File: src/rtl/launcher_pkg.sv
// Shared definitions for the core launcher: FSM state encoding and the
// default widths used by the top level and its run timer.
package launcher_pkg;

    // Instruction address / PC width, machine-code word width, cycle counter width
    localparam int DEF_D = 12;
    localparam int DEF_W = 9;
    localparam int DEF_C = 16;

    typedef enum logic [2:0] {
        IDLE   = 3'd0,
        LOAD   = 3'd1,
        FLUSH  = 3'd2,
        RUN    = 3'd3,
        REPORT = 3'd4
    } launch_state_t;

endpackage

File: src/rtl/core_launcher_run_timer.sv
// run_timer: execution cycle counter with a latched limit.
//
// Ports:
//   clk        system clock
//   rst        synchronous active-high reset
//   clear      zero the counter (takes priority over enable)
//   enable     advance the counter by one
//   load_limit capture limit_in as the comparison limit
//   limit_in   timeout limit to capture
//   cycles     current count
//   hit_limit  count equals the latched limit (combinational)
module run_timer
    import launcher_pkg::*;
#(
    parameter int C = DEF_C
) (
    input  logic         clk,
    input  logic         rst,
    input  logic         clear,
    input  logic         enable,
    input  logic         load_limit,
    input  logic [C-1:0] limit_in,
    output logic [C-1:0] cycles,
    output logic         hit_limit
);

    logic [C-1:0] limit_q;

    always_ff @(posedge clk) begin
        if (rst) begin
            cycles  <= '0;
            limit_q <= '0;
        end else begin
            if (load_limit) begin
                limit_q <= limit_in;
            end
            if (clear) begin
                cycles <= '0;
            end else if (enable) begin
                cycles <= cycles + C'(1);
            end
        end
    end

    // The owner only enables counting when this is low, so the count can
    // never run past the limit and never wraps.
    assign hit_limit = (cycles == limit_q);

endmodule

File: src/rtl/core_launcher.sv
// core_launcher: boot-and-run sequencer in front of the processor.
// Streams a program into instruction memory, holds the core in reset while
// loading, then releases it and times the run until the core signals done.
//
// Ports:
//   clk, start       clock; synchronous active-high reset
//   go               request a load-and-run (honoured only when idle)
//   ld_valid/ready   program word handshake; ld_data word, ld_last final word
//   im_wr_en/addr/data  registered instruction memory write port
//   core_start       core reset, low only while the core runs
//   core_done        core completion flag, observed only while running
//   max_cycles       timeout limit, captured when go is accepted
//   busy             not idle
//   run_done         one-cycle completion pulse
//   timed_out        sticky: the run reached max_cycles
//   load_err         sticky: program longer than 2^D words
//   cycles           cycles counted in the run, held until the next go
module core_launcher
    import launcher_pkg::*;
#(
    parameter int D = DEF_D,
    parameter int W = DEF_W,
    parameter int C = DEF_C
) (
    input  logic         clk,
    input  logic         start,
    input  logic         go,
    input  logic         ld_valid,
    output logic         ld_ready,
    input  logic [W-1:0] ld_data,
    input  logic         ld_last,
    output logic         im_wr_en,
    output logic [D-1:0] im_wr_addr,
    output logic [W-1:0] im_wr_data,
    output logic         core_start,
    input  logic         core_done,
    input  logic [C-1:0] max_cycles,
    output logic         busy,
    output logic         run_done,
    output logic         timed_out,
    output logic         load_err,
    output logic [C-1:0] cycles
);

    launch_state_t state, next_state;
    logic [D-1:0]  wr_ptr;

    logic go_accept;
    logic accept;
    logic last_slot;
    logic timer_en;
    logic set_timeout;
    logic set_load_err;
    logic hit_limit;

    assign ld_ready  = (state == LOAD);
    assign busy      = (state != IDLE);
    assign go_accept = (state == IDLE) && go;
    assign accept    = ld_valid && ld_ready;
    assign last_slot = (wr_ptr == {D{1'b1}});

    run_timer #(
        .C(C)
    ) u_run_timer (
        .clk        (clk),
        .rst        (start),
        .clear      (go_accept),
        .enable     (timer_en),
        .load_limit (go_accept),
        .limit_in   (max_cycles),
        .cycles     (cycles),
        .hit_limit  (hit_limit)
    );

    always_comb begin
        next_state   = state;
        timer_en     = 1'b0;
        set_timeout  = 1'b0;
        set_load_err = 1'b0;
        case (state)
            IDLE: begin
                if (go) begin
                    next_state = LOAD;
                end
            end
            LOAD: begin
                if (accept) begin
                    if (ld_last) begin
                        next_state = FLUSH;
                    end else if (last_slot) begin
                        // Memory full and still no last word: abandon the run.
                        next_state   = IDLE;
                        set_load_err = 1'b1;
                    end
                end
            end
            FLUSH: begin
                next_state = RUN;
            end
            RUN: begin
                // done is checked first so a coincident limit is not a timeout
                if (core_done) begin
                    next_state = REPORT;
                end else if (hit_limit) begin
                    next_state  = REPORT;
                    set_timeout = 1'b1;
                end else begin
                    timer_en = 1'b1;
                end
            end
            REPORT: begin
                next_state = IDLE;
            end
            default: begin
                next_state = IDLE;
            end
        endcase
    end

    always_ff @(posedge clk) begin
        if (start) begin
            state      <= IDLE;
            wr_ptr     <= '0;
            im_wr_en   <= 1'b0;
            im_wr_addr <= '0;
            im_wr_data <= '0;
            core_start <= 1'b1;
            run_done   <= 1'b0;
            timed_out  <= 1'b0;
            load_err   <= 1'b0;
        end else begin
            state <= next_state;
            // Registered from next_state so core_start and run_done line up
            // exactly with the RUN and REPORT states.
            core_start <= (next_state != RUN);
            run_done   <= (next_state == REPORT);

            im_wr_en <= accept;
            if (accept) begin
                im_wr_addr <= wr_ptr;
                im_wr_data <= ld_data;
                wr_ptr     <= wr_ptr + D'(1);
            end

            if (go_accept) begin
                wr_ptr    <= '0;
                timed_out <= 1'b0;
                load_err  <= 1'b0;
            end
            if (set_timeout) begin
                timed_out <= 1'b1;
            end
            if (set_load_err) begin
                load_err <= 1'b1;
            end
        end
    end

endmodule

File: config.mk
export PLATFORM = asap7
export DESIGN_NAME = core_launcher
export DESIGN_NICKNAME = d
export VERILOG_FILES = /design/src/rtl/launcher_pkg.sv /design/src/rtl/core_launcher_run_timer.sv /design/src/rtl/core_launcher.sv
export SDC_FILE = /design/constraint.sdc
export NUM_CORES = 1
export LEC_CHECK = 0
export ABC_AREA = 1
export BUFFER_PORTS_ARGS = -buffer_cell BUFx2_ASAP7_75t_R
export CAP_MARGIN = 5
export CORE_ASPECT_RATIO = 0.9
export CORE_MARGIN = 1.5
export CORE_UTILIZATION = 60
export CORNER = BC
export DETAILED_ROUTE_END_ITERATION = 10
export GPL_TIMING_DRIVEN = 0
export PLACE_DENSITY_LB_ADDON = 0.2
export RECOVER_POWER = 100
export SLEW_MARGIN = 10
export SYNTH_ARGS = -nofsm -noshare
export SYNTH_HDL_FRONTEND = slang
export SYNTH_SLANG_ARGS = --single-unit
File: constraint.sdc
# times in ps, capacitances in fF
create_clock -name clk -period 355 [get_ports clk]
set_clock_uncertainty 15 [all_clocks]
set_input_delay 35.5 -clock clk [delete_from_list [all_inputs] [get_ports clk]]
set_output_delay 35.5 -clock clk [all_outputs]
set_load 2 [all_outputs]
File: asap7_excerpts/config.mk
# Some lines of asap7/config.mk
# The design's config.mk overrides what is set with ?=.
export DONT_USE_CELLS          = *x1p*_ASAP7* *xp*_ASAP7*
export DONT_USE_CELLS          += SDF* ICG*
export MIN_ROUTING_LAYER       ?= M2
export MIN_CLK_ROUTING_LAYER   ?= M4
export MAX_ROUTING_LAYER       ?= M7
File: asap7_excerpts/tech.lef
# Some lines of asap7/lef/asap7_tech_1x_201209.lef
LAYER M2
  TYPE ROUTING ;
  DIRECTION HORIZONTAL ;
  WIDTH 0.018 ;
  PITCH 0.045 0.036 ;
END M2
LAYER M3
  TYPE ROUTING ;
  DIRECTION VERTICAL ;
  PITCH 0.036 ;
  WIDTH 0.018 ;
END M3
LAYER M4
  TYPE ROUTING ;
  DIRECTION HORIZONTAL ;
  PITCH 0.048 ;
  WIDTH 0.024 ;
END M4
LAYER M5
  TYPE ROUTING ;
  DIRECTION VERTICAL ;
  PITCH 0.048 ;
  WIDTH 0.024 ;
END M5
LAYER M6
  TYPE ROUTING ;
  DIRECTION HORIZONTAL ;
  PITCH 0.064 ;
  WIDTH 0.032 ;
END M6
LAYER M7
  TYPE ROUTING ;
  DIRECTION VERTICAL ;
  PITCH 0.064 ;
  WIDTH 0.032 ;
  TYPE ROUTING ;
  DIRECTION VERTICAL ;
END M7
# Some lines of asap7/lef/asap7sc7p5t_28_R_1x_220121a.lef
SITE asap7sc7p5t
  CLASS CORE ;
  SIZE 0.054 BY 0.270 ;
END asap7sc7p5t
File: asap7_excerpts/setRC.tcl
# Some lines of asap7/setRC.tcl
# kohm/um and fF/um, for estimates until the routed wires are extracted.
set_layer_rc -layer M2 -resistance 4.62311E-02 -capacitance 1.84542E-01
set_layer_rc -layer M3 -resistance 3.63251E-02 -capacitance 1.53955E-01
set_layer_rc -layer M4 -resistance 2.03083E-02 -capacitance 1.89434E-01
set_layer_rc -layer M5 -resistance 1.93005E-02 -capacitance 1.71593E-01
set_layer_rc -layer M6 -resistance 1.18619E-02 -capacitance 1.76146E-01
set_layer_rc -layer M7 -resistance 1.25311E-02 -capacitance 1.47030E-01
set_wire_rc -signal -resistance 3.23151E-02 -capacitance 1.73323E-01
set_wire_rc -clock -resistance 5.13971E-02 -capacitance 1.44549E-01
File: asap7_excerpts/cells.lib
/* Parts of the Liberty data used for synthesis and timing (excerpt, values as in the source). It
   holds, for a selection of cell families, the type with the most total area after synthesis of the
   first run. It also covers part of the worst setup path after synthesis of the first run. Delay
   tables are given for some arcs of that path, cut to the rows and columns near its slews and
   loads. The other tables are samples, cut to their first index points. Units and nominal
   conditions, the same in each file, are given once. Everything else is left out. */
/* asap7/lib/NLDM/asap7sc7p5t_AO_RVT_FF_nldm_211120.lib.gz */
library (asap7sc7p5t_AO_RVT_FF_nldm_211120) {
  delay_model : table_lookup;
  capacitive_load_unit (1,ff);
  leakage_power_unit : "1pW";
  time_unit : "1ps";
  voltage_unit : "1V";
  nom_temperature : 0;
  nom_voltage : 0.77;
  operating_conditions (PVT_0P77V_0C) {
    process : 1;
    temperature : 0;
    voltage : 0.77;
  }
  lu_table_template (delay_template_7x7_x1) {
    variable_1 : input_net_transition;
    variable_2 : total_output_net_capacitance;
  }
  cell (AOI21x1_ASAP7_75t_R) {
    area : 0.11664;
    pin (Y) {
      direction : output;
      function : "(!A1 * !B) + (!A2 * !B)";
      max_capacitance : 23.04;
      timing () {
        related_pin : "A2";
        timing_sense : negative_unate;
        timing_type : combinational;
        cell_rise (delay_template_7x7_x1) {
          index_1 ("5, 10");
          index_2 ("0.36, 0.72");
          values ( \
            "6.61904, 7.57595", \
            "7.76555, 8.77546" \
          );
        }
      }
    }
    pin (A1) {
      direction : input;
      capacitance : 1.23979;
      rise_capacitance : 1.22328;
      fall_capacitance : 1.23979;
    }
    pin (A2) {
      direction : input;
      capacitance : 1.08977;
      rise_capacitance : 1.08884;
      fall_capacitance : 1.08977;
    }
    pin (B) {
      direction : input;
      capacitance : 1.24162;
      rise_capacitance : 1.24162;
      fall_capacitance : 1.23913;
    }
  }
}
/* asap7/lib/NLDM/asap7sc7p5t_SIMPLE_RVT_FF_nldm_211120.lib.gz */
library (asap7sc7p5t_SIMPLE_RVT_FF_nldm_250407) {
  lu_table_template (delay_template_7x7) {
    variable_1 : input_net_transition;
    variable_2 : total_output_net_capacitance;
  }
  cell (AND2x2_ASAP7_75t_R) {
    area : 0.08748;
    pin (Y) {
      direction : output;
      function : "(A * B)";
      max_capacitance : 92.16;
      timing () {
        related_pin : "A";
        timing_sense : positive_unate;
        timing_type : combinational;
        cell_fall (delay_template_7x7) {
          index_1 ("10, 20, 40, 80");
          index_2 ("1.44, 2.88, 5.76");
          values ( \
            "16.4898, 18.7461, 22.5859", \
            "19.8157, 22.0731, 25.917", \
            "25.0816, 27.4386, 31.3662", \
            "32.54, 35.0937, 39.1746" \
          );
        }
      }
    }
    pin (A) {
      direction : input;
      capacitance : 0.565527;
      rise_capacitance : 0.565527;
      fall_capacitance : 0.554236;
    }
    pin (B) {
      direction : input;
      capacitance : 0.577011;
      rise_capacitance : 0.576139;
      fall_capacitance : 0.577011;
    }
  }
  cell (NAND2x1_ASAP7_75t_R) {
    area : 0.08748;
    cell_leakage_power : 73.0228;
    leakage_power () {
      value : 73.0228;
    }
    pin (Y) {
      direction : output;
      function : "(!A) + (!B)";
      max_capacitance : 46.08;
    }
    pin (A) {
      direction : input;
      capacitance : 1.07898;
      rise_capacitance : 1.07898;
      fall_capacitance : 1.04531;
    }
    pin (B) {
      direction : input;
      capacitance : 1.08055;
      rise_capacitance : 1.07894;
      fall_capacitance : 1.08055;
    }
  }
  cell (NAND3x1_ASAP7_75t_R) {
    area : 0.16038;
    pin (Y) {
      direction : output;
      function : "(!A) + (!B) + (!C)";
      max_capacitance : 46.08;
      timing () {
        related_pin : "A";
        timing_sense : negative_unate;
        timing_type : combinational;
        cell_rise (delay_template_7x7) {
          index_1 ("20, 40");
          index_2 ("1.44, 2.88, 5.76");
          values ( \
            "13.8669, 18.2093, 26.0992", \
            "18.2424, 23.8799, 32.908" \
          );
        }
      }
    }
    pin (A) {
      direction : input;
      capacitance : 1.42068;
      rise_capacitance : 1.41627;
      fall_capacitance : 1.42068;
    }
    pin (B) {
      direction : input;
      capacitance : 1.38196;
      rise_capacitance : 1.38196;
      fall_capacitance : 1.33708;
    }
    pin (C) {
      direction : input;
      capacitance : 1.33341;
      rise_capacitance : 1.33341;
      fall_capacitance : 1.28371;
    }
  }
  cell (NOR2x1_ASAP7_75t_R) {
    area : 0.08748;
    pin (Y) {
      direction : output;
      function : "(!A * !B)";
      max_capacitance : 46.08;
      timing () {
        related_pin : "A";
        timing_sense : negative_unate;
        timing_type : combinational;
        cell_fall (delay_template_7x7) {
          index_1 ("40, 80");
          index_2 ("2.88, 5.76");
          values ( \
            "21.8466, 29.9675", \
            "28.4973, 39.1519" \
          );
        }
      }
    }
    pin (A) {
      direction : input;
      capacitance : 1.08944;
      rise_capacitance : 1.05275;
      fall_capacitance : 1.08944;
    }
    pin (B) {
      direction : input;
      capacitance : 1.10419;
      rise_capacitance : 1.10419;
      fall_capacitance : 1.10223;
    }
  }
  cell (NOR2x2_ASAP7_75t_R) {
    area : 0.1458;
    pin (Y) {
      direction : output;
      function : "(!A * !B)";
      max_capacitance : 92.16;
      timing () {
        related_pin : "B";
        timing_sense : negative_unate;
        timing_type : combinational;
        cell_fall (delay_template_7x7) {
          index_1 ("20, 40");
          index_2 ("5.76, 11.52");
          values ( \
            "15.7468, 22.679", \
            "20.1329, 28.7236" \
          );
        }
      }
    }
    pin (A) {
      direction : input;
      capacitance : 2.10831;
      rise_capacitance : 2.03878;
      fall_capacitance : 2.10831;
    }
    pin (B) {
      direction : input;
      capacitance : 2.22658;
      rise_capacitance : 2.22658;
      fall_capacitance : 2.22236;
    }
  }
  cell (XOR2x2_ASAP7_75t_R) {
    area : 0.16038;
    cell_leakage_power : 157.72;
    leakage_power () {
      value : 157.72;
    }
    pin (Y) {
      direction : output;
      function : "(A * !B) + (!A * B)";
      max_capacitance : 92.16;
      timing () {
        related_pin : "A";
        timing_sense : non_unate;
        timing_type : combinational;
        cell_rise (delay_template_7x7) {
          index_1 ("5, 10");
          index_2 ("1.44, 2.88");
          values ( \
            "23.4709, 26.0977", \
            "24.9618, 27.5928" \
          );
        }
      }
    }
    pin (A) {
      direction : input;
      capacitance : 0.995826;
      rise_capacitance : 0.918719;
      fall_capacitance : 0.995826;
    }
    pin (B) {
      direction : input;
      capacitance : 1.08174;
      rise_capacitance : 1.08174;
      fall_capacitance : 1.0752;
    }
  }
}
/* asap7/lib/NLDM/asap7sc7p5t_SEQ_RVT_FF_nldm_220123.lib */
library (asap7sc7p5t_SEQ_RVT_FF_nldm_220123) {
  lu_table_template (delay_template_7x7) {
    variable_1 : input_net_transition;
    variable_2 : total_output_net_capacitance;
  }
  power_lut_template (passive_power_template_7x1) {
    variable_1 : input_transition_time;
  }
  cell (DFFHQNx1_ASAP7_75t_R) {
    area : 0.2916;
    leakage_power () {
      value : 150.698;
    }
    pin (QN) {
      direction : output;
      function : "IQN";
      max_capacitance : 46.08;
      timing () {
        related_pin : "CLK";
        timing_sense : non_unate;
        timing_type : rising_edge;
        cell_rise (delay_template_7x7) {
          index_1 ("5, 10");
          index_2 ("1.44, 2.88, 5.76");
          values ( \
            "37.0862, 42.5329, 51.6495", \
            "38.6193, 44.0722, 53.2093" \
          );
        }
      }
    }
    pin (CLK) {
      direction : input;
      capacitance : 0.52201;
      rise_capacitance : 0.517449;
      fall_capacitance : 0.52201;
      internal_power () {
        when : "(!D * !QN)";
        fall_power (passive_power_template_7x1) {
          index_1 ("5, 10, 20");
          values ( \
            "0.729938, 0.724046, 0.718802" \
          );
        }
      }
    }
    pin (D) {
      direction : input;
      capacitance : 0.62135;
      rise_capacitance : 0.62135;
      fall_capacitance : 0.619256;
    }
    ff (IQN,IQNN) {
      clocked_on : "CLK";
      next_state : "!D";
    }
  }
}
# ---- After elaboration in Yosys (flattened, before gate mapping)
# Cells that the tools add are included.
dict set report classes {
  mux 20
  reduce_logical 7
  addsub 2
  eq_ne 7
}
# cell n
set ops {}
lappend ops {{$mux W3} 6}
lappend ops {{$add A16 B1 Y16 const B} 1}
lappend ops {{$eq A16 B16 Y1} 1}
lappend ops {{$mux W1} 13}
lappend ops {{$add A12 B1 Y12 const B} 1}
lappend ops {{$eq A12 B12 Y1 const B} 1}
lappend ops {{$pmux W3 S4} 1}
lappend ops {{$eq A3 B2 Y1 const B} 2}
lappend ops {{$reduce_bool A2 Y1} 2}
lappend ops {{$eq A3 B1 Y1 const B} 1}
lappend ops {{$eq A3 B3 Y1 const B} 1}
lappend ops {{$logic_not A3 Y1} 1}
lappend ops {{$ne A3 B2 Y1 const B} 1}
lappend ops {{$reduce_bool A3 Y1} 1}
lappend ops {{$logic_and A1 B1 Y1} 2}
lappend ops {{$reduce_or A2 Y1} 1}
dict set report word_totals {
  ff_bits 73
  in_bits 31
  wordCells 47
  out_inout_bits 44
}

# ---- Logic depth before layout (Yosys ltp)
# Gate-level depths: netlist of the first run.
dict set report logic_depth {
  ltp_word 6
  ltp_mapped 10
}

# ---- Cells and area by module
# From an unflattened synthesis of the first run, not the netlist that was laid out.
dict set report hier_totals {
  hier_cells 421
  area_unflattened_um2 55.360
}
# module n_inst cells_per_inst seq_area_each_um2 area_each_um2
set by_module_without_submodules {}
lappend by_module_without_submodules {core_launcher 1 224 11.664 28.431}
lappend by_module_without_submodules {run_timer 1 197 9.331 26.929}

# ---- Worst setup path after synthesis of the first run
# Ideal clock, no wire load.
dict set report synth_timing {
  path_kind {register -> register}
  from {register u_run_timer.cycles[0]}
  to {register u_run_timer.cycles[11]}
  n_path_buf 0
  t_arrival_ps 182.9
  setup_slack_ps 143.3
  required_time_ps 326.1
  setup_time_ps 13.9
  stages_incl_launch_ff 8
  path_cell_list {DFFHQNx1 NOR2x1 NAND3x1 NOR2x2 AND2x2 XOR2x2 NAND2x1 AOI21x1}
}
dict set report synth_via {
  elab_chain_len 4
}
# element line
set synth_lines {}
lappend synth_lines {{start: declaration} core_launcher_run_timer.sv:23} ;# output logic [C-1:0] cycles,
lappend synth_lines {{start signal: assignment} core_launcher_run_timer.sv:40} ;# cycles <= cycles + C'(1);
lappend synth_lines {{parallel branches: the longest is 4 deep, another holds $add A16 B1 Y16} --}
# Several ways; the timed one is not identified.
# A chain may end at the register's enable or synchronous reset.

# ---- Worst setup path after layout of the first run
dict set report layout_timing {
  from {register u_run_timer.cycles[0]}
  to {register u_run_timer.cycles[4]}
}
# The elaborated chain is that of the path after synthesis.

# ---- Cells and area after synthesis of the first run, for the excerpt's cell types
# cell n area_um2
set synth_cell_usage {}
lappend synth_cell_usage {DFFHQNx1 72 20.995}
lappend synth_cell_usage {NAND2x1 64 5.599}
lappend synth_cell_usage {XOR2x2 25 4.010}
lappend synth_cell_usage {AOI21x1 28 3.266}
lappend synth_cell_usage {NOR2x1 29 2.537}
lappend synth_cell_usage {AND2x2 11 0.962}
lappend synth_cell_usage {NAND3x1 4 0.642}
lappend synth_cell_usage {NOR2x2 4 0.583}
lappend synth_cell_usage {{other types (20)} 178 14.974}
lappend synth_cell_usage {total 415 53.567}

# ---- Worst setup path after synthesis of the first run, arc by arc
# Ideal clock, no wire load.
dict set report synth_launch {
  path_kind {register -> register}
  launch_clk_at_ps 0.0
}
# cell pins edge_in_out in_slew_ps load_fF arc_delay_ps out_arrival_ps
set synth_arcs {}
lappend synth_arcs {DFFHQNx1 CLK->QN rise->rise 0.0 5.43 49.1 49.1}
lappend synth_arcs {NOR2x1 A->Y rise->fall 40.2 4.54 26.6 75.6}
lappend synth_arcs {NAND3x1 A->Y fall->rise 32.7 4.25 25.9 101.5}
lappend synth_arcs {NOR2x2 B->Y rise->fall 37.5 6.24 20.3 121.8}
lappend synth_arcs {AND2x2 A->Y fall->fall 24.3 2.09 22.0 143.8}
lappend synth_arcs {XOR2x2 A->Y fall->rise 9.2 1.08 24.1 167.8}
lappend synth_arcs {NAND2x1 B->Y rise->fall 8.4 1.09 6.8 174.6}
lappend synth_arcs {AOI21x1 A2->Y fall->rise 9.0 0.62 8.3 182.9}
dict set report synth_path_end {
  t_arrival_ps 182.9
  required_time_ps 326.1
  setup_slack_ps 143.3
}

==> results of run 1 <==
cell usage after synthesis (all sizes together), types with 7 or more instances:
| library cell | number | area, sq um |
|---|---|---|
| DFFHQN | 72 | 21.00 |
| NAND2 | 67 | 6.036 |
| INV | 62 | 2.799 |
| OA21 | 37 | 3.776 |
| NOR2 | 33 | 3.120 |
| AOI21 | 28 | 3.266 |
| XOR2 | 28 | 4.534 |
| BUF | 18 | 1.677 |
| OA211 | 17 | 1.983 |
| AND3 | 13 | 1.137 |
| AND2 | 11 | 0.9623 |
| AO21 | 7 | 0.6124 |
| OAI21 | 7 | 0.8165 |
stage by stage:
stage	hold slack, ps	cells	util, %	total power [uW]
after floorplan	19.92	415	-	450.8
after global placement	20.97	552	70.77	477.2
after detailed placement	21.18	552	70.77	478.3
after CTS	1.605	608	76.27	703.3
after global routing	0.008535	609	75.73	717.8
final	3.597	609	75.73	701.0
area by class of cell:
cell class / instances / area, sq um
plain buffers: 18 / 1.312
clock buffers: 13 / 1.589
clock inverters: 3 / 0.2187
fillers: 451 / 20.83
inverters: 62 / 2.741
multi-input cells: 263 / 27.98
flip-flops and latches: 72 / 21.00
well taps: 64 / 1.866
repair buffers: 114 / 8.311
per-layer routing:
layer | GRT usage [%] | vias up | share of wire (%)
M2 | 19.21 | 1971 | 40
M5 | 2.218 | 0 | 4.2
M6 | 0 | 0 | 0
M3 | 16.96 | 194 | 48
M7 | 0 | - | 0
M1 | - | 1560 | -
M4 | 2.794 | 53 | 8.0
power groups by stage:
stage / combinational, uW / clock, uW / sequential [uW]
after floorplan: 99.3 / 0 / 352
final: 134 / 227 / 340
after detailed placement: 126 / 0 / 353
after global routing: 141 / 236 / 341
after CTS: 136 / 227 / 340
after global placement: 125 / 0 / 352
flip-flops by register name, indices dropped and copies added (netlist names):
signal               cells
u_run_timer.limit_q     16
im_wr_data               9
wr_ptr                  12
state                    2
im_wr_en                 1
run_done                 1
timed_out                1
im_wr_addr              12
core_start               1
load_err                 1
u_run_timer.cycles      16
what timing repair did:
action / 4_1_cts / 5_1_grt
hold buffers: 40 / 1
endpoints found under the setup margin: 0 / 0
hold endpoints to repair: 31 / 1
worst max path at each step:
stage	start	endpoint	cells past startpoint
3_3_place_gp	u_run_timer.cycles[0]	u_run_timer.cycles[12]	7
4_1_cts	u_run_timer.cycles[0]	u_run_timer.cycles[11]	7
3_5_place_dp	u_run_timer.cycles[0]	u_run_timer.cycles[12]	7
2_1_floorplan	u_run_timer.cycles[0]	u_run_timer.cycles[11]	7
6_report	u_run_timer.cycles[0]	u_run_timer.cycles[4]	10
5_1_grt	u_run_timer.cycles[0]	u_run_timer.cycles[13]	10
critical path: cells and delay by family, from the launching register on:
kind | cells | cell delay, ps
and+or+nand+nor | 4 | 44
DFF | 1 | 56
xor gates and xnor gates | 1 | 26
buffers and inverters | 3 | 101
AOI/OAI and AO/OA | 2 | 20
logic make-up after synthesis:
logic type | Yosys count | synth area share, %
xor+xnor | 28 | 8.465
buf+inv | 80 | 8.356
simple gates | 137 | 23.98
flops | 72 | 39.19
compound gates | 98 | 20.01
==> impl_metrics.yaml, run 1 <==
status:
  status: "complete, no violations"
timing:
  final.setup.tns_ps: 0
  final.period_utilization_pct: 79.03
  finalCriticalPeriod_ps: 280.5
  layout_setup_ws_ps: 74.45
  final-hold-violation-count: 0
  slew_headroom_pct: 82.80
  max_freq_mhz: 3564
  tightest_slew_ps: 55.06
  finalSetupViolCount: 0
  grt_setup_unrepaired: "no"
  slew_violations: 0
grt:
  globalRouteTotalUtil_pct: 8.466
  grt_pass1_wl_um: 1688
  grt_pass1_vias: 3679
  gr-total-overflow: 0
  grt_max_degree: 13
routing:
  routedWlPerCell_um: 1.685
  drc: 0
  m2_length_um: 412
  drtAntennaViolNets: 0
  wl_um: 1026
  avgViaCountPerCell: 6.204
  route.m3.wl_um: 488
  vias: 3778
  wl_m4_um: 82
  firstDrtPassIters: 3
  drt-initial-drc-count: 25
worst_setup_path:
  crit_path_max_fanout: 10
  reg2reg_to: "u_run_timer.cycles[4]"
  cp_cell_sequence: "XOR2x1 -> NOR2x1 -> NAND2x1 -> NOR2x1 -> AOI21x1 -> BUFx2 -> INVx1 -> BUFx2 -> NAND2x1 -> AOI21x1"
  worst-r2r-cell-count: 10
  slowest_stage: "DFFHQNx1"
  max_stage_delay_ps: 56
  required_ps: 375
  r2r_slack_ps: 74
  startpoint_type: "flip-flop"
  worstPathArrival_ps: 300
  endpoint_kind: "flip-flop"
  critPathKind: "flip-flop to flip-flop"
  rr_startpoint: "u_run_timer.cycles[0]"
min_path:
  hold-path-endpoint: "u_run_timer.limit_q[2]"
  hold_depth: 3
  hp-class: "primary input to flip-flop"
  min_from: "max_cycles[2]"
clocking:
  post_cts_resized: 0
  cts_buffers: 9
  clk_latency_ps: 47
  clk_path_buf_depth: 2
  cts_num_sinks: 72
  cts.clk_slew.worst_paths_ps: 27
  htreeDepth: 3
  tritoncts: "built"
  ctsRootBufferMaster: "BUFx2"
  cts_setup_buffers: 0
floorplan:
  die_x_um: 12.96
  core_sq_um: 85.85
  die_y_um: 11.96
  die-area_sq_um: 155.0
  num_rows: 32
  pin_count: 75
  start_util_pct: 62.40
logic_synthesis:
  netlist_area_sq_um: 53.57
  synth_area_per_cell_sq_um: 0.1291
  synth_cell_types: 28
  synthCells: 415
  syn-num-nets: 446
  yosysWarnings: 1
  yosys_most_used_dff: "DFFHQNx1"
  ys_ff_latch: 72
  synth-seq-area-share_pct: 39.19
  synth-async-reset-ratio_pct: 0
pwr:
  peakVddDrop_uv: 4361
  switchingPower_uw: 187.9
  leakage_uw: 0.04100
  comb_power_share_pct: 19.2
  p_per_area_nw_per_um2: 10780
  p_clk_share_pct: 32.3
  intPower_uw: 513.0
  switching_share_pct: 26.81
  sequentialPowerShare_pct: 48.5
finish:
  area_growth_syn_to_layout_pct: 21.37
  layout.nets: 571
  final_common_cell: "BUFx2"
  drive_gt1_share_pct: 45.14
  final_cell_mix: "BUFx2, DFFHQNx1, NAND2x1"
  design_area_sq_um: 65.01
  n_antenna_cell: 0
place:
  place_ws_ps: 129.4
  routabilityCongestion: 0.5323
  place_hpwl_um: 776.3
  io_buffers: 73
  placed_area_sq_um: 60.75
flow_run:
  cap_violations: 0
Power figures use the tool's default switching activity.
==> run 2: changes to the inputs <==
--- a/config.mk
+++ b/config.mk
@@ -5,12 +5,12 @@
 export SDC_FILE = /design/constraint.sdc
 export NUM_CORES = 1
 export LEC_CHECK = 0
-export ABC_AREA = 1
+export ABC_AREA = 0
 export BUFFER_PORTS_ARGS = -buffer_cell BUFx2_ASAP7_75t_R
 export CAP_MARGIN = 5
 export CORE_ASPECT_RATIO = 0.9
 export CORE_MARGIN = 1.5
-export CORE_UTILIZATION = 60
+export CORE_UTILIZATION = 56
 export CORNER = BC
 export DETAILED_ROUTE_END_ITERATION = 10
 export GPL_TIMING_DRIVEN = 0
==> constraint.sdc (replaced) <==
# times in ps, capacitances in fF
create_clock -name clk -period 280 [get_ports clk]
set_clock_uncertainty 15 [all_clocks]
set_input_delay 28 -clock clk [delete_from_list [all_inputs] [get_ports clk]]
set_output_delay 28 -clock clk [all_outputs]
set_load 2 [all_outputs]
==> impl_metrics.yaml, run 2 <==
logic_synthesis:
  yosysWarnings: 1
  synth.area.top_cells: "DFFHQNx1, OA211x2, NAND2x1, XOR2x2, INVx1"
  syn-num-nets: 388
  synth_top_area_share_pct: 43.62
  synth_area_per_cell_sq_um: 0.1348
  synthCells: 357
  yosys-top-cells-count: "DFFHQNx1, INVx1, OA211x2"
  synth.most_common_cell: "DFFHQNx1"
  synth-async-reset-ratio_pct: 0
  synth_cell_types: 26
  synth-seq-area-share_pct: 43.62
  netlist_area_sq_um: 48.13
  ys_ff_latch: 72
  yosys_most_used_dff: "DFFHQNx1"
  yosysTopAreaCell: "DFFHQNx1"
timing:
  max_freq_mhz: 3912
  hold_slack_ps: 5.343
  final.period_utilization_pct: 91.30
  grt_setup_unrepaired: "no"
  final-hold-violation-count: 0
  finalCriticalPeriod_ps: 255.6
  slew_violations: 0
  slew_headroom_pct: 85.15
  tightest_slew_ps: 47.52
  final.setup.tns_ps: 0
  finalSetupViolCount: 0
min_path:
  min_from: "ld_last"
  hp-class: "primary input to flip-flop"
worst_setup_path:
  critPathKind: "flip-flop to flip-flop"
  worstPathArrival_ps: 282
  required_ps: 307
  rr_startpoint: "run_done"
  crit_path_max_fanout: 7
  endpoint_kind: "flip-flop"
  max_stage_delay_ps: 49
  slowest_stage: "DFFHQNx1"
  path_common_cell: "OR3x1"
  crit_start: "run_done"
  crit_family: "simple AND/OR/NAND/NOR gates"
  startpoint_type: "flip-flop"
  cp_cell_sequence: "NAND2x1 -> OR4x1 -> OR5x1 -> OR3x1 -> OR3x1 -> AOI21x1 -> BUFx2"
  timing.critical_path.buf_inv: 1
floorplan:
  die_x_um: 12.77
  core_sq_um: 83.98
  num_rows: 32
  pin_count: 75
  start_util_pct: 57.31
  die_y_um: 11.80
  die-area_sq_um: 150.6
finish:
  reg_top3: "u_run_timer.cycles x16, u_run_timer.limit_q x16"
  layout.cells.non_filler: 560
  layout.nets: 523
  drive_gt1_share_pct: 51.41
  nFillCells: 441
  n_antenna_cell: 0
  final_cell_mix: "BUFx2, DFFHQNx1, INVx1"
  area_growth_syn_to_layout_pct: 25.90
  final_common_cell: "BUFx2"
clocking:
  ctsRootBufferMaster: "BUFx2"
  cts_num_sinks: 72
  cts_setup_buffers: 0
  cts.clk_slew.worst_paths_ps: 25
  clk_latency_ps: 47
  clk_path_buf_depth: 2
  htreeDepth: 3
  tritoncts: "built"
  cts_buffers: 9
grt:
  gr-total-overflow: 0
  grt_pass1_wl_um: 1599
  globalRouteTotalUtil_pct: 8.232
  grt_max_degree: 12
  grt_pass1_vias: 3471
routing:
  avgViaCountPerCell: 6.429
  wl_m4_um: 102
  firstDrtPassIters: 3
  m2_length_um: 389
  wl_um: 981
  drtAntennaViolNets: 0
  drc: 0
  route.m3.wl_um: 433
  vias: 3600
  routedWlPerCell_um: 1.752
  drt-initial-drc-count: 91
place:
  place_hpwl_um: 722.9
  io_buffers: 74
  place_inst: 495
  routabilityCongestion: 0.5545
pwr:
  leakage_uw: 0.03918
  p_per_area_nw_per_um2: 14380
  peakVddDrop_uv: 4319
flow_run:
  cap_violations: 0
status:
  status: "complete, no violations"
[run 2: cell count changes after synthesis, moves of 6 or more]
| cell | change |
|---|---|
| OA21x2 | -30 |
| NAND2x1 | -27 |
| AOI21x1 | -25 |
| OA211x2 | +23 |
| NOR2x1 | -18 |
| INVx1 | -12 |
| OR3x1 | +12 |
| OR2x2 | +11 |
| OR4x1 | +9 |
| XOR2x2 | -8 |
| OR5x1 | +6 |
[run 2: path summary, 6_finish.rpt]
kind / endpoint / slack, ps / depth (start not counted)
setup / recovery: load_err / 24 / 7
hold / removal: state[1] / 5 / 4
setup reg to reg: load_err / 24 / 7
hold reg to reg: timed_out / 30 / 2
[run 2: repair_timing]
| item | CTS | global route |
|---|---|---|
| hold buffers | 48 | 2 |
| gates resized for setup | 0 | 0 |
| hold endpoints to repair | 29 | 2 |
[run 2: layout make-up]
| type | count | area (sq um) | area share, % |
|---|---|---|---|
| Inverter | 48 | 2.100 | 3.465 |
| Timing Repair Buffer | 124 | 9.040 | 14.92 |
| Buffer | 20 | 1.531 | 2.526 |
| Tap cell | 64 | 1.866 | 3.080 |
| Clock buffer | 15 | 1.866 | 3.080 |
| Multi-Input combinational cell | 217 | 23.20 | 38.28 |
| Sequential cell | 72 | 21.00 | 34.65 |
[run 2: cells by family after synthesis]
kind of cell,count (synthesis),synth area share (%)
buf+inv,68,8.179
compound gates,67,15.78
xor+xnor,27,9.179
flops,72,43.62
simple gates,123,23.24
[run 2: tightest hold or removal path, cell delays in order]
cell	delay, ps
BUFx2	11
BUFx2	14
BUFx2	13
AO22x2	14
[run 2: metal layers]
metal	part of all wire, %	GRT usage (%)	vias up
M5	5.6	3.901	0
M6	0	0	0
M4	10	2.589	51
M1	-	-	1448
M2	40	18.83	1870
M7	0	0	-
M3	44	15.14	231
[run 2: power by group]
group,internal (uW),switching (uW)
clock network,160,136
logic,81.3,69.2
registers,414,11.7
total,655,217
[run 2: through the flow]
step                      utilization [%]  worst slack, ps  power (uW)  cell area (sq um)
after floorplan                         -            39.67       545.2              48.13
after global placement              65.95            28.82       577.2              55.39
after detailed placement            65.95            26.43       578.5              55.39
after CTS                           72.34            24.87       872.9              60.75
after global routing                72.15            15.85       893.8              60.59
final                               72.15            24.37       871.6              60.59
==> run 3: changes to the inputs <==
--- a/config.mk
+++ b/config.mk
@@ -12,8 +12,9 @@
 export CORE_MARGIN = 1.5
 export CORE_UTILIZATION = 56
 export CORNER = BC
+export CTS_CLUSTER_SIZE = 12
 export DETAILED_ROUTE_END_ITERATION = 10
-export GPL_TIMING_DRIVEN = 0
+export GPL_TIMING_DRIVEN = 1
 export PLACE_DENSITY_LB_ADDON = 0.2
 export RECOVER_POWER = 100
 export SLEW_MARGIN = 10
==> constraint.sdc (replaced) <==
# times in ps, capacitances in fF
create_clock -name clk -period 280 [get_ports clk]
set_clock_uncertainty 15 [all_clocks]
set_input_delay 14 -clock clk [delete_from_list [all_inputs] [get_ports clk]]
set_output_delay 14 -clock clk [all_outputs]
set_load 2 [all_outputs]
==> impl_metrics.yaml, run 3 (synthesis gave the netlist of run 2 again) <==
pwr:
  peakVddDrop_uv: 4442
  switchingPower_uw: 227.2
  leakage_uw: 0.03986
  sequentialPowerShare_pct: 49.3
  switching_share_pct: 26.26
  p_per_area_nw_per_um2: 13990
  comb_power_share_pct: 18.1
  intPower_uw: 637.9
  p_clk_share_pct: 32.6
worst_setup_path:
  crit_path_max_fanout: 7
  critPathKind: "flip-flop to flip-flop"
  cp_cell_sequence: "NAND2x1 -> OR4x1 -> OR5x1 -> OR3x1 -> OR3x1 -> AOI21x1 -> BUFx2"
  worst-r2r-cell-count: 7
  endpoint_kind: "flip-flop"
  path_common_cell: "OR3x1"
  worstPathArrival_ps: 281
  rr_startpoint: "state[1]"
  startpoint_type: "flip-flop"
  required_ps: 304
  reg2reg_to: "load_err"
  crit_start: "state[1]"
  r2r_slack_ps: 23
  max_stage_delay_ps: 51
  slowest_stage: "DFFHQNx1"
  critPathCapture: "load_err"
finish:
  layout.nets: 542
  final_common_cell: "BUFx2"
  area_growth_syn_to_layout_pct: 28.48
  drive_gt1_share_pct: 53.29
  final_cell_mix: "BUFx2, DFFHQNx1, INVx1"
  reg_top3: "u_run_timer.cycles x16, u_run_timer.limit_q x16"
  n_antenna_cell: 0
  design_area_sq_um: 61.83
  layout.cells.non_filler: 580
  nFillCells: 434
timing:
  final-hold-violation-count: 0
  grt_setup_unrepaired: "no"
  final.setup.tns_ps: 0
  finalSetupViolCount: 0
  tightest_slew_ps: 109.4
  finalCriticalPeriod_ps: 256.7
  max_freq_mhz: 3895
  slew_headroom_pct: 65.80
  final.period_utilization_pct: 91.68
  slew_violations: 0
routing:
  avgViaCountPerCell: 6.366
  vias: 3692
  wl_um: 990
  drc: 0
  drt-initial-drc-count: 92
  routedWlPerCell_um: 1.707
  firstDrtPassIters: 3
  drtAntennaViolNets: 0
clocking:
  clk_path_buf_depth: 2
  ctsRootBufferMaster: "BUFx2"
  clk_latency_ps: 48
  htreeDepth: 3
  cts_num_sinks: 72
  post_cts_resized: 0
  cts.clk_slew.worst_paths_ps: 26
  cts_buffers: 9
  cts_setup_buffers: 0
  tritoncts: "built"
floorplan:
  die_x_um: 12.77
  start_util_pct: 57.31
  core_sq_um: 83.98
  num_rows: 32
  pin_count: 75
  die_y_um: 11.80
  die-area_sq_um: 150.6
place:
  place_hpwl_um: 667.1
  placed_area_sq_um: 54.34
  io_buffers: 74
  place_inst: 484
  routabilityCongestion: 0.5602
grt:
  grt_pass1_vias: 3448
  grt_pass1_wl_um: 1595
  grt_max_degree: 44
  globalRouteTotalUtil_pct: 8.119
  gr-total-overflow: 0
status:
  status: "complete, no violations"
flow_run:
  cap_violations: 0
min_path:
  hp-class: "primary input to flip-flop"
[run 3: critical path, delay by kind of cell (launching register included)]
kind	cells	cell delay, ps
simple gates	5	159
flops	1	51
buf+inv	1	14
compound gates	1	9
[run 3: layout make-up]
cell class | instances | area, sq um | area share (%)
inverters | 48 | 2.100 | 3.395
flip-flops and latches | 72 | 21.00 | 33.95
repair buffers | 163 | 11.90 | 19.24
clock inverters | 3 | 0.2187 | 0.3537
multi-input cells | 217 | 23.20 | 37.51
well taps | 64 | 1.866 | 3.018
clock buffers | 13 | 1.560 | 2.523
[run 3: repair_timing]
item,in CTS,in global routing
endpoints found under the setup margin,0,0
hold endpoints to repair,35,0
hold buffers,80,0
[run 3: metal layers]
layer	GRT usage (%)	share of wire [%]	routed length (um)
M2	18.63	42	413
M3	15.24	45	447
M4	3.190	8.6	85
M5	2.720	4.4	44
M6	0	0	0
M7	0	0	0
[run 3: through the flow]
step                      hold slack (ps)  power [uW]  setup WS (ps)  utilization [%]
after floorplan                    -6.266       545.2          39.67                -
after global placement              13.64       568.4          33.39            64.70
after detailed placement            14.08       569.1          30.48            64.70
after CTS                         0.05464       865.6          24.19            73.77
after global routing               0.7997       885.1          16.82            73.63
final                               3.199       865.1          23.29            73.63
[run 3: worst min path at each step]
stage	slack [ps]	end	cells after the start	startpoint
3_3_place_gp	14	load_err	2	start
2_1_floorplan	-6	load_err	1	start
4_1_cts	0.05	u_run_timer.cycles[4]	5	core_done
5_1_grt	0.8	u_run_timer.cycles[4]	5	core_done
3_5_place_dp	14	load_err	2	start
6_report	3	state[1]	5	ld_last
[run 3: power by group through the flow]
stage                     Combinational [uW]  Sequential [uW]  Clock (uW)
after floorplan                          105              440           0
after global placement                   127              442           0
after detailed placement                 127              442           0
after CTS                                156              426         283
after global routing                     164              428         293
final                                    157              426         282
